==> src/rtl/pipe_stage_elastic_pkg.sv <==
// Shared pipeline definitions: stage occupancy encodings and the NOP bubble word.
package pipe_stage_elastic_pkg;

    // Occupancy encoding, visible on occ so the hazard unit can decode it.
    typedef enum logic [1:0] {
        ST_EMPTY = 2'd0,
        ST_BUSY  = 2'd1,
        ST_FULL  = 2'd2
    } state_e;

    // All-zero instruction word decodes as sll $0,$0,0.
    localparam logic [31:0] NOP_INSN = 32'h0000_0000;

endpackage

==> src/rtl/sat_counter.sv <==
// Saturating up-counter; clears on reset and sticks at all-ones.
module sat_counter #(
    parameter int unsigned W = 16
) (
    input  logic         clk,
    input  logic         rst,
    input  logic         inc,
    output logic [W-1:0] q
);

    logic [W-1:0] cnt_q;

    // Count up on inc until all-ones, then hold.
    always_ff @(negedge clk) begin
        if (rst) begin
            cnt_q <= '0;
        end else if (inc && (cnt_q != {W{1'b1}})) begin
            cnt_q <= cnt_q + W'(1);
        end
    end

    assign q = cnt_q;

endmodule

==> src/rtl/pipe_stage_elastic.sv <==
// Elastic pipeline stage: main register plus one skid entry behind a
// valid/ready handshake, with flush-to-bubble and a back-pressure counter.
module pipe_stage_elastic
    import pipe_stage_elastic_pkg::*;
#(
    parameter int unsigned      WIDTH  = 32,
    parameter logic [WIDTH-1:0] BUBBLE = {WIDTH{1'b0}},
    parameter int unsigned      CNT_W  = 16
) (
    input  logic             clk,
    input  logic             rst,
    input  logic             flush,
    input  logic             in_valid,
    output logic             in_ready,
    input  logic [WIDTH-1:0] in_data,
    output logic             out_valid,
    input  logic             out_ready,
    output logic [WIDTH-1:0] out_data,
    output logic [1:0]       occ,
    output logic [CNT_W-1:0] stall_cnt
);

    state_e           state_q, state_d;
    logic [WIDTH-1:0] main_q, main_d;
    logic [WIDTH-1:0] skid_q, skid_d;
    logic             in_xfer;
    logic             out_xfer;

    // Handshake flags depend only on registered state, never on the inputs.
    assign in_ready  = (state_q != ST_FULL);
    assign out_valid = (state_q != ST_EMPTY);
    assign out_data  = main_q;
    assign occ       = state_q;

    assign in_xfer  = in_valid && in_ready;
    assign out_xfer = out_valid && out_ready;

    // Next-state: flush overrides every handshake; main always shows BUBBLE when empty.
    always_comb begin
        state_d = state_q;
        main_d  = main_q;
        skid_d  = skid_q;
        if (flush) begin
            state_d = ST_EMPTY;
            main_d  = BUBBLE;
            skid_d  = BUBBLE;
        end else begin
            unique case (state_q)
                ST_EMPTY: begin
                    if (in_xfer) begin
                        state_d = ST_BUSY;
                        main_d  = in_data;
                    end
                end
                ST_BUSY: begin
                    if (in_xfer && out_xfer) begin
                        main_d = in_data;
                    end else if (in_xfer) begin
                        state_d = ST_FULL;
                        skid_d  = in_data;
                    end else if (out_xfer) begin
                        state_d = ST_EMPTY;
                        main_d  = BUBBLE;
                    end
                end
                ST_FULL: begin
                    // in_ready is low here, so only the skid can move forward.
                    if (out_xfer) begin
                        state_d = ST_BUSY;
                        main_d  = skid_q;
                    end
                end
                default: begin
                    state_d = ST_EMPTY;
                    main_d  = BUBBLE;
                    skid_d  = BUBBLE;
                end
            endcase
        end
    end

    // Stage registers advance on the falling edge like the rest of the pipeline.
    always_ff @(negedge clk) begin
        if (rst) begin
            state_q <= ST_EMPTY;
            main_q  <= BUBBLE;
            skid_q  <= BUBBLE;
        end else begin
            state_q <= state_d;
            main_q  <= main_d;
            skid_q  <= skid_d;
        end
    end

    // Back-pressure counter; flush does not touch it, reset does.
    sat_counter #(
        .W (CNT_W)
    ) u_stall_cnt (
        .clk (clk),
        .rst (rst),
        .inc (out_valid && !out_ready),
        .q   (stall_cnt)
    );

endmodule

==> config.mk <==
export PLATFORM = ihp-sg13g2
export DESIGN_NAME = pipe_stage_elastic
export DESIGN_NICKNAME = d
export VERILOG_FILES = /design/src/rtl/pipe_stage_elastic_pkg.sv /design/src/rtl/sat_counter.sv /design/src/rtl/pipe_stage_elastic.sv
export SDC_FILE = /design/constraint.sdc
export NUM_CORES = 1
export LEC_CHECK = 0
export ABC_AREA = 1
export BUFFER_PORTS_ARGS = -buffer_cell sg13g2_buf_2
export CAP_MARGIN = 10
export CORE_MARGIN = 25
export CORE_UTILIZATION = 35
export CTS_CLUSTER_SIZE = 6
export DETAILED_ROUTE_END_ITERATION = 10
export GPL_TIMING_DRIVEN = 0
export PLACE_DENSITY_LB_ADDON = 0.12
export SLEW_MARGIN = 20
export SYNTH_ARGS = -nofsm -noshare
export SYNTH_HDL_FRONTEND = slang
export SYNTH_HIERARCHICAL = 1
export SYNTH_SLANG_ARGS = --single-unit
==> constraint.sdc <==
create_clock -name clk -period 2.8 [get_ports clk]
set_clock_uncertainty 0.15 [all_clocks]
set_input_delay 0.14 -clock clk [delete_from_list [all_inputs] [get_ports clk]]
set_output_delay 0.14 -clock clk [all_outputs]
set_load 0.005 [all_outputs]
After elaboration in Yosys (flattened, before gate mapping)
Cells that the tools add are included.
W data, S select, Z words.
{"block": "classes", "addsub": 1, "n_eq_ne": 11, "muxes": 14, "n_bitwise": 1, "n_reduce_logical": 13}
{"op": "$mux W32", "n": 6}
{"op": "$pmux W32 S3", "n": 1}
{"op": "$pmux W32 S2", "n": 1}
{"op": "$add A16 B1 Y16 const B", "n": 1}
{"op": "$ne A16 B16 Y1 const B", "n": 1}
{"op": "$mux W2", "n": 5}
{"op": "$ne A2 B2 Y1 const B", "n": 5}
{"op": "$ne A3 B3 Y1 const B", "n": 3}
{"op": "$reduce_and A4 Y1", "n": 2}
{"op": "$pmux W2 S3", "n": 1}
{"op": "$logic_and A1 B1 Y1", "n": 5}
{"op": "$reduce_or A2 Y1", "n": 2}
{"op": "$reduce_and A3 Y1", "n": 1}
{"op": "$eq A2 B1 Y1 const B", "n": 1}
{"op": "$eq A2 B2 Y1 const B", "n": 1}
{"op": "$logic_not A2 Y1", "n": 1}
{"op": "$reduce_bool A2 Y1", "n": 1}
{"op": "$logic_not A1 Y1", "n": 1}
{"op": "$not A1 Y1", "n": 1}
{"block": "word_totals", "ff_bits": 82}

Longest topological paths before layout
Gate-level depths: netlist (run 1).
{"block": "depth", "word_depth": 6, "depth_mapped": 12, "ltp_nobuf": 11}

Hierarchy
The synthesis (run 1) kept the hierarchy.
{"mod": "pipe_stage_elastic", "instances": 1, "cells_per_inst": 449, "area_each_um2": 6389.1}
{"mod": "sat_counter", "instances": 1, "cells_per_inst": 116, "area_each_um2": 1652.9}

==> results.cfg, run 1 <==
[layout]
final_cell_area_um2 = 10900
area_delta_synth_final_pct = 35.7
final_util = 0.491
layout-drive-gt1-share = 0.156
mostFrequentLayoutCells = inv_1 (150), nand2_1 (122), nor2_1 (110), buf_2 (95)
antenna_cells = 0
layout_commonest_cell = inv_1
nets = 901

[sta]
finalSetupTns_ns = 0
rsz0062_at_grt = no
finalMaxSlewViolations = 0
fin_ws_ns = 0.103
drv_fanout = 1
setup_viol = 0
slew_headroom = 0.906
final-hold-violation-count = 0
worst_pin_slew_ns = 0.236

[setup_path]
worstPathArrival_ns = 2.41
cp-end-kind = output pin
crit_fanout = 8
critPathLaunchType = flip-flop
criticalPathCategory = flip-flop to output pin
cp.required_ns = 2.51

[detailed_routing]
first_pass_iters = 4
wl_mm = 18.3
vias = 4224
drt_iter0_markers = 183
wl_metal3_mm = 7.67
wl_per_cell_um = 20.9
drc = 0
metal4_length_um = 417
vias_per_cell = 4.82
final_antenna_net_count = 0
metal2_length_mm = 10.2

[clock_network]
cts_resized = 0
clkSinkCount = 82
root_buffer = buf_8
clk_latency_ns = 0.31
hold_buffers = 0
cts_buffers = 17
cts_tree = done
cts.path.max_buffers = 2
clkTransAtPathRegs_ns = 0.03
cts_setup_buffers = 0
cts_max_level = 4

[grt]
grt_pass1_vias = 4341
antenna_found_initial = 0
grt_pass1_wl_mm = 28.1
grt_use_total = 0.0622
grt_overflow = 0
grt_max_degree = 17

[run_status]
failed_checks = fanout limit
outcome = finished, violations left

[min_path]
hold_path_class = flip-flop to flip-flop

[synthesis]
syn_inst = 565
ys_seq_area_frac = 0.500
synth.avg_cell_area_um2 = 14.2
ys_warn_count = 4
synth-seq-cells = 82
synth_area_um2 = 8040
ys_types = 24

[pwr]
powerDensity_nw_per_um2 = 309
ir_drop_mv = 7.15
leakage_nw = 751

[placed_design]
place_ws_ns = -0.0173
globalplace.congestion = 0.498
dpl.hpwl_mm = 14.3
place_area_um2 = 9650
io_buffer_count = 88

[floorplan]
die_h_um = 202
taps = 0
core_area_um2 = 22200
die_x_um = 202
pin_count = 89
rows = 39
start_util = 0.362
dieArea_um2 = 40600

[flow_run]
maxCapViolCount = 0
==> logic make-up after synthesis <==
logic type | synth area share
AND/OR/NAND/NOR | 0.329
XOR/XNOR | 0.00541
flip-flops | 0.500
other | 0.00180
AO/OA/AOI/OAI | 0.0664
buffers and inverters | 0.0981
==> through the flow <==
step	hold slack [ns]	std cells	power (mW)
floorplan	0.129	645	1.90
global route	0.163	876	3.55
global placement	0.137	733	1.98
CTS	0.147	876	3.39
detailed placement	0.141	765	1.99
finish	0.142	876	3.38
==> per-layer routing <==
metal	up-vias	part of all wire	track usage
Metal3	79	0.42	0.0976
Metal5	-	0.00098	0
Metal2	1765	0.56	0.158
Metal1	2378	-	-
Metal4	2	0.023	0
==> cell type report <==
type | instances | area [um^2]
Buffer | 35 | 477
Clock buffer | 17 | 749
Clock inverter | 96 | 523
Fill cell | 1387 | 11300
Inverter | 55 | 301
Multi-Input combinational cell | 389 | 3220
Sequential cell | 82 | 4020
Tie cell | 82 | 595
Timing Repair Buffer | 120 | 1030
==> power breakdown <==
part           internal (mW)  total (mW)  switching (mW)
Combinational         0.0936       0.213           0.120
Sequential              1.62        1.63         0.00883
Clock                  0.963        1.53           0.565
==> critical path, stage by stage (launching register included) <==
cell and delay, ns:
dfrbpq_1 0.19, buf_8 0.08, buf_1 0.13, nor2_1 0.13, inv_1 0.08, buf_2 0.09
==> cells in the mapped netlist <==
cell type  instances  area [um^2]
nor2_2             3         32.7
nand2_1          122          885
a22oi_1           32          347
and2_1             3         27.2
buf_8             12          283
dfrbpq_1          82         4020
nor3_2             3         49.0
nor2b_1           36          327
nand3_1           47          426
a21oi_1           18          163
buf_2              7         63.5
buf_4              2         29.0
o21ai_1            1         9.07
nor2_1           110          798
nand4_1            1         10.9
xnor2_1            3         43.5
tiehi              2         14.5
inv_2              1         7.26
nand2_2            3         32.7
inv_1             56          305
buf_1             14          102
nor3_1             4         36.3
a21oi_2            1         14.5
nand2b_1           2         18.1
==> final timing paths <==
path | start | end | slack (ns) | cells past startpoint
setup / recovery | occ[0] | out_valid | 0.10 | 5
hold reg to reg | u_stall_cnt/q[3] | u_stall_cnt/q[3] | 0.14 | 2
hold / removal | u_stall_cnt/q[3] | u_stall_cnt/q[3] | 0.14 | 2
setup reg to reg | u_stall_cnt/q[1] | u_stall_cnt/q[0] | 0.76 | 12
==> registers in the layout, summed over array words and instances, names as in the netlist <==
name / cells
u_stall_cnt/q: 16
out_data: 32
skid_q: 32
occ: 2
No activity file was read; power rests on OpenSTA's default activity.
==> run 2: changes to the inputs <==
MAX_ROUTING_LAYER = Metal4   (was unset)
clock period = 3.03 ns   (was 2.8 ns; I/O delays follow)
==> results.cfg, run 2 (same netlist as run 1, synthesis figures left out) <==
[floorplan]
taps = 0
start_util = 0.362
die_h_um = 202
rows = 39
pin_count = 89
core_area_um2 = 22200
die_x_um = 202
dieArea_um2 = 40600

[sta]
drv_fanout = 1
finalMaxSlewViolations = 0
finalSetupTns_ns = 0
rsz0062_at_grt = no
slew_headroom = 0.908
final-hold-violation-count = 0
setup_viol = 0
worst_pin_slew_ns = 0.232
fin_hold_ws_ns = 0.142

[min_path]
hold_path_class = flip-flop to flip-flop
min_path_cells = 2

[detailed_routing]
wl_metal3_mm = 7.63
vias = 4156
drt_iter0_markers = 211
wl_mm = 18.2
drc = 0
wl_per_cell_um = 20.8
metal2_length_mm = 10.3
final_antenna_net_count = 0
vias_per_cell = 4.74
first_pass_iters = 5
top_layer = Metal4
metal4_length_um = 252

[layout]
mostFrequentLayoutCells = inv_1 (150), nand2_1 (122), nor2_1 (110), buf_2 (95)
fill_cells = 1387
antenna_cells = 0
nets = 901
final_util = 0.491
final_cell_area_um2 = 10900
area_delta_synth_final_pct = 35.7
layout_commonest_cell = inv_1
layout-drive-gt1-share = 0.156

[grt]
grt_pass1_vias = 4361
grt_overflow = 0
grt_use_total = 0.0866
grt_max_degree = 17
grt_pass1_wl_mm = 28.3
antenna_found_initial = 0

[setup_path]
reg2reg_depth = 12
worstPathArrival_ns = 2.53
cp.required_ns = 2.73
crit_fanout = 8
criticalPathCategory = flip-flop to output pin
critPathLaunchType = flip-flop
cp-end-kind = output pin

[clock_network]
root_buffer = buf_8
hold_buffers = 0
cts_max_level = 4
clkSinkCount = 82
clkTransAtPathRegs_ns = 0.03
cts.path.max_buffers = 2
cts_tree = done
cts_buffers = 17
cts_resized = 0
cts_setup_buffers = 0
clk_latency_ns = 0.31

[placed_design]
place_area_um2 = 9650
io_buffer_count = 88
globalplace.congestion = 0.614
dpl.hpwl_mm = 14.3

[pwr]
powerDensity_nw_per_um2 = 286
ir_drop_mv = 6.59
leakage_nw = 751

[flow_run]
maxCapViolCount = 0

[run_status]
failed_checks = fanout limit
outcome = finished, violations left
[run 2: cell counts in the layout (fill, tap and decap cells not counted)]
No cell type changed its count.
[run 2: worst max-delay path: stages (launching register included)]
cell      delay [ns]
dfrbpq_1        0.19
buf_8           0.08
buf_1           0.13
nor2_1          0.13
inv_1           0.08
buf_2           0.09
[run 2: worst paths after layout]
path                                       start               end  slack, ns
worst min-delay path            u_stall_cnt/q[3]  u_stall_cnt/q[3]       0.14
worst max-delay path                      occ[0]         out_valid       0.20
worst min register to register  u_stall_cnt/q[3]  u_stall_cnt/q[3]       0.14
worst max register to register  u_stall_cnt/q[0]  u_stall_cnt/q[1]       0.99
[run 2: where the power goes]
part / switching, mW / total (mW) / internal, mW
logic: 0.110 / 0.197 / 0.0865
clock network: 0.522 / 1.41 / 0.889
registers: 0.00816 / 1.51 / 1.50
[run 2: area by class of cell]
class | count | area (um^2) | share of cell area
multi-input cells | 389 | 3220 | 0.295
clock buffers | 17 | 749 | 0.0687
inverters | 55 | 301 | 0.0276
clock inverters | 96 | 523 | 0.0479
plain buffers | 35 | 477 | 0.0437
repair buffers | 120 | 1030 | 0.0944
flip-flops and latches | 82 | 4020 | 0.368
tie cells | 82 | 595 | 0.0545
[run 2: through the flow]
stage	cells	worst slack [ns]	power, mW
floorplan	645	0.483	1.76
global placement	733	0.237	1.83
detailed placement	765	0.0862	1.84
CTS	876	0.178	3.14
global route	876	0.122	3.28
finish	876	0.199	3.12
[run 2: layer usage]
metal	up-vias	GRT usage
Metal1	2378	-
Metal2	1739	0.160
Metal3	39	0.0966
Metal4	0	0
Metal5	-	-
==> run 3: changes to the inputs <==
ABC_AREA = unset   (was 1)
==> results.cfg, run 3 <==
[min_path]
hp-start = skid_q[7]
min_path_cells = 2
hold_end = skid_q[7]
hold_path_class = flip-flop to flip-flop

[grt]
antenna_found_initial = 0
grt_pass1_vias = 4467
grt_max_degree = 17
grt_pass1_wl_mm = 30.6
grt_overflow = 0
grt_use_total = 0.0914

[sta]
finalMaxSlewViolations = 0
final-hold-violation-count = 0
drv_fanout = 1
slew_headroom = 0.866
fin_hold_ws_ns = 0.150
worst_pin_slew_ns = 0.336
setup_viol = 0
rsz0062_at_grt = no

[layout]
mostFrequentLayoutCells = inv_1 (106), buf_2 (96), dfrbpq_1 (82), tiehi (82), nor2_1 (71)
multi_input_area_um2 = 3470
layout_commonest_cell = inv_1
regArea_um2 = 4020
fill_cells = 1378
final_util = 0.495
layout-drive-gt1-share = 0.198
area_delta_synth_final_pct = 36.8
antenna_cells = 0
nets = 806

[floorplan]
core_area_um2 = 22300
pin_count = 89
start_util = 0.362
taps = 0
die_h_um = 202
dieArea_um2 = 40700
die_x_um = 202
rows = 39

[clock_network]
clkSinkCount = 82
cts.path.max_buffers = 2
hold_buffers = 0
clkTransAtPathRegs_ns = 0.03
clk_latency_ns = 0.31
cts_buffers = 17
cts_max_level = 4
root_buffer = buf_8
cts_tree = done

[setup_path]
critPathLaunchType = input port
reg2reg_slack_ns = 1.41
cp.required_ns = 1.56
r2r_start = occ[1]
worstPathArrival_ns = 1.47
cp-end-kind = flip-flop
criticalPathCategory = input port to flip-flop
crit_fanout = 8
r2r_end = out_data[8]
reg2reg_depth = 8

[synthesis]
synth_top_area_share = 0.498
synth_area_um2 = 8070
syn_inst = 464
synth.avg_cell_area_um2 = 17.4
ys_seq_area_frac = 0.498
synth_most_common_cell = dfrbpq_1
ys_types = 31
synth_common_cells = dfrbpq_1 (82), nor2_1 (73), a22oi_1 (51)
ys.flop_type = dfrbpq_1
yosysTopAreaCell = dfrbpq_1
ys_warn_count = 4
synth-seq-cells = 82
synth_area_leaders = dfrbpq_1 (50%), a22oi_1 (6.9%), nor2_1 (6.6%)

[detailed_routing]
final_antenna_net_count = 0
wl_mm = 20.0
drt_iter0_markers = 245
first_pass_iters = 4
wl_per_cell_um = 25.6
vias = 4125
vias_per_cell = 5.28
drc = 0

[flow_run]
maxCapViolCount = 0

[run_status]
outcome = finished, violations left
failed_checks = fanout limit

[placed_design]
io_buffer_count = 88
globalplace.congestion = 0.627
dpl.hpwl_mm = 15.3

[pwr]
ir_drop_mv = 3.09
powerDensity_nw_per_um2 = 283
leakage_nw = 753
-- run 3: cell types whose count changed after synthesis, sizes merged, moves of 22 or more --
cell / previous run / this run
nand2: 125 / 8
nor2b: 36 / 9
mux2: 0 / 26
a21oi: 19 / 41
inv: 57 / 12
nand3: 47 / 12
o21ai: 1 / 38
nor2: 113 / 75
-- run 3: worst max-delay path by stage --
| stage | start | end |
|---|---|---|
| after floorplan | out_ready | u_stall_cnt/q[12] |
| after global placement | out_ready | u_stall_cnt/q[12] |
| after detailed placement | out_ready | u_stall_cnt/q[12] |
| after CTS | out_ready | u_stall_cnt/q[12] |
| after global routing | out_ready | u_stall_cnt/q[10] |
| final | out_ready | u_stall_cnt/q[10] |
-- run 3: critical path, cell delays in order --
cell and delay (ns):
buf_2 0.08, buf_8 0.08, buf_2 0.12, buf_1 0.12, buf_4 0.12, nor2_2 0.09
and4_2 0.21, nand2_2 0.12, buf_4 0.11, nor3_2 0.08, mux2_1 0.18
-- run 3: repair_timing --
| item | CTS | global route |
|---|---|---|
| gates resized for setup | 7 | 3 |
| setup buffers | 1 | 4 |
| pin swaps | 1 | 5 |
| endpoints found under the setup margin | 12 | 9 |
-- run 3: area by class of cell --
class,instances,area share
inverter,10,0.00493
clock buffer,17,0.0679
sequential,82,0.364
timing repair buffer,126,0.0991
clock inverter,96,0.0473
buffer,36,0.0486
multi-input combinational,332,0.314
tie,82,0.0539
-- run 3: logic make-up after synthesis --
| logic type | Yosys count | share of synthesized area |
|---|---|---|
| simple gates | 175 | 0.208 |
| xor+xnor | 1 | 0.00180 |
| flops | 82 | 0.498 |
| other cells | 2 | 0.00180 |
| compound gates | 130 | 0.157 |
| buf+inv | 48 | 0.0746 |
| mux | 26 | 0.0587 |
-- run 3: stage by stage --
step           total power, mW  area [um^2]  setup WS, ns  setup TNS [ns]  instances
2_1_floorplan             1.75         8660        0.0594               0        544
3_3_place_gp              1.83         9450        -0.287           -1.65        632
3_5_place_dp              1.84         9690        -0.581          -10.76        665
4_1_cts                   3.14        11000        0.0111               0        777
5_1_grt                   3.27        11000       0.00773               0        781
6_report                  3.12        11000        0.0863               0        781
-- run 3: power by group --
group | internal (mW) | switching [mW]
clock network | 0.889 | 0.521
logic | 0.0879 | 0.114
registers | 1.50 | 0.00895
total | 2.48 | 0.644
-- run 3: layer usage --
| metal | up-vias | routed length, um | GRT usage |
|---|---|---|---|
| Metal5 | - | 0 | - |
| Metal4 | 0 | 379 | 0 |
| Metal3 | 54 | 9030 | 0.107 |
| Metal2 | 1803 | 10500 | 0.163 |
| Metal1 | 2268 | - | - |
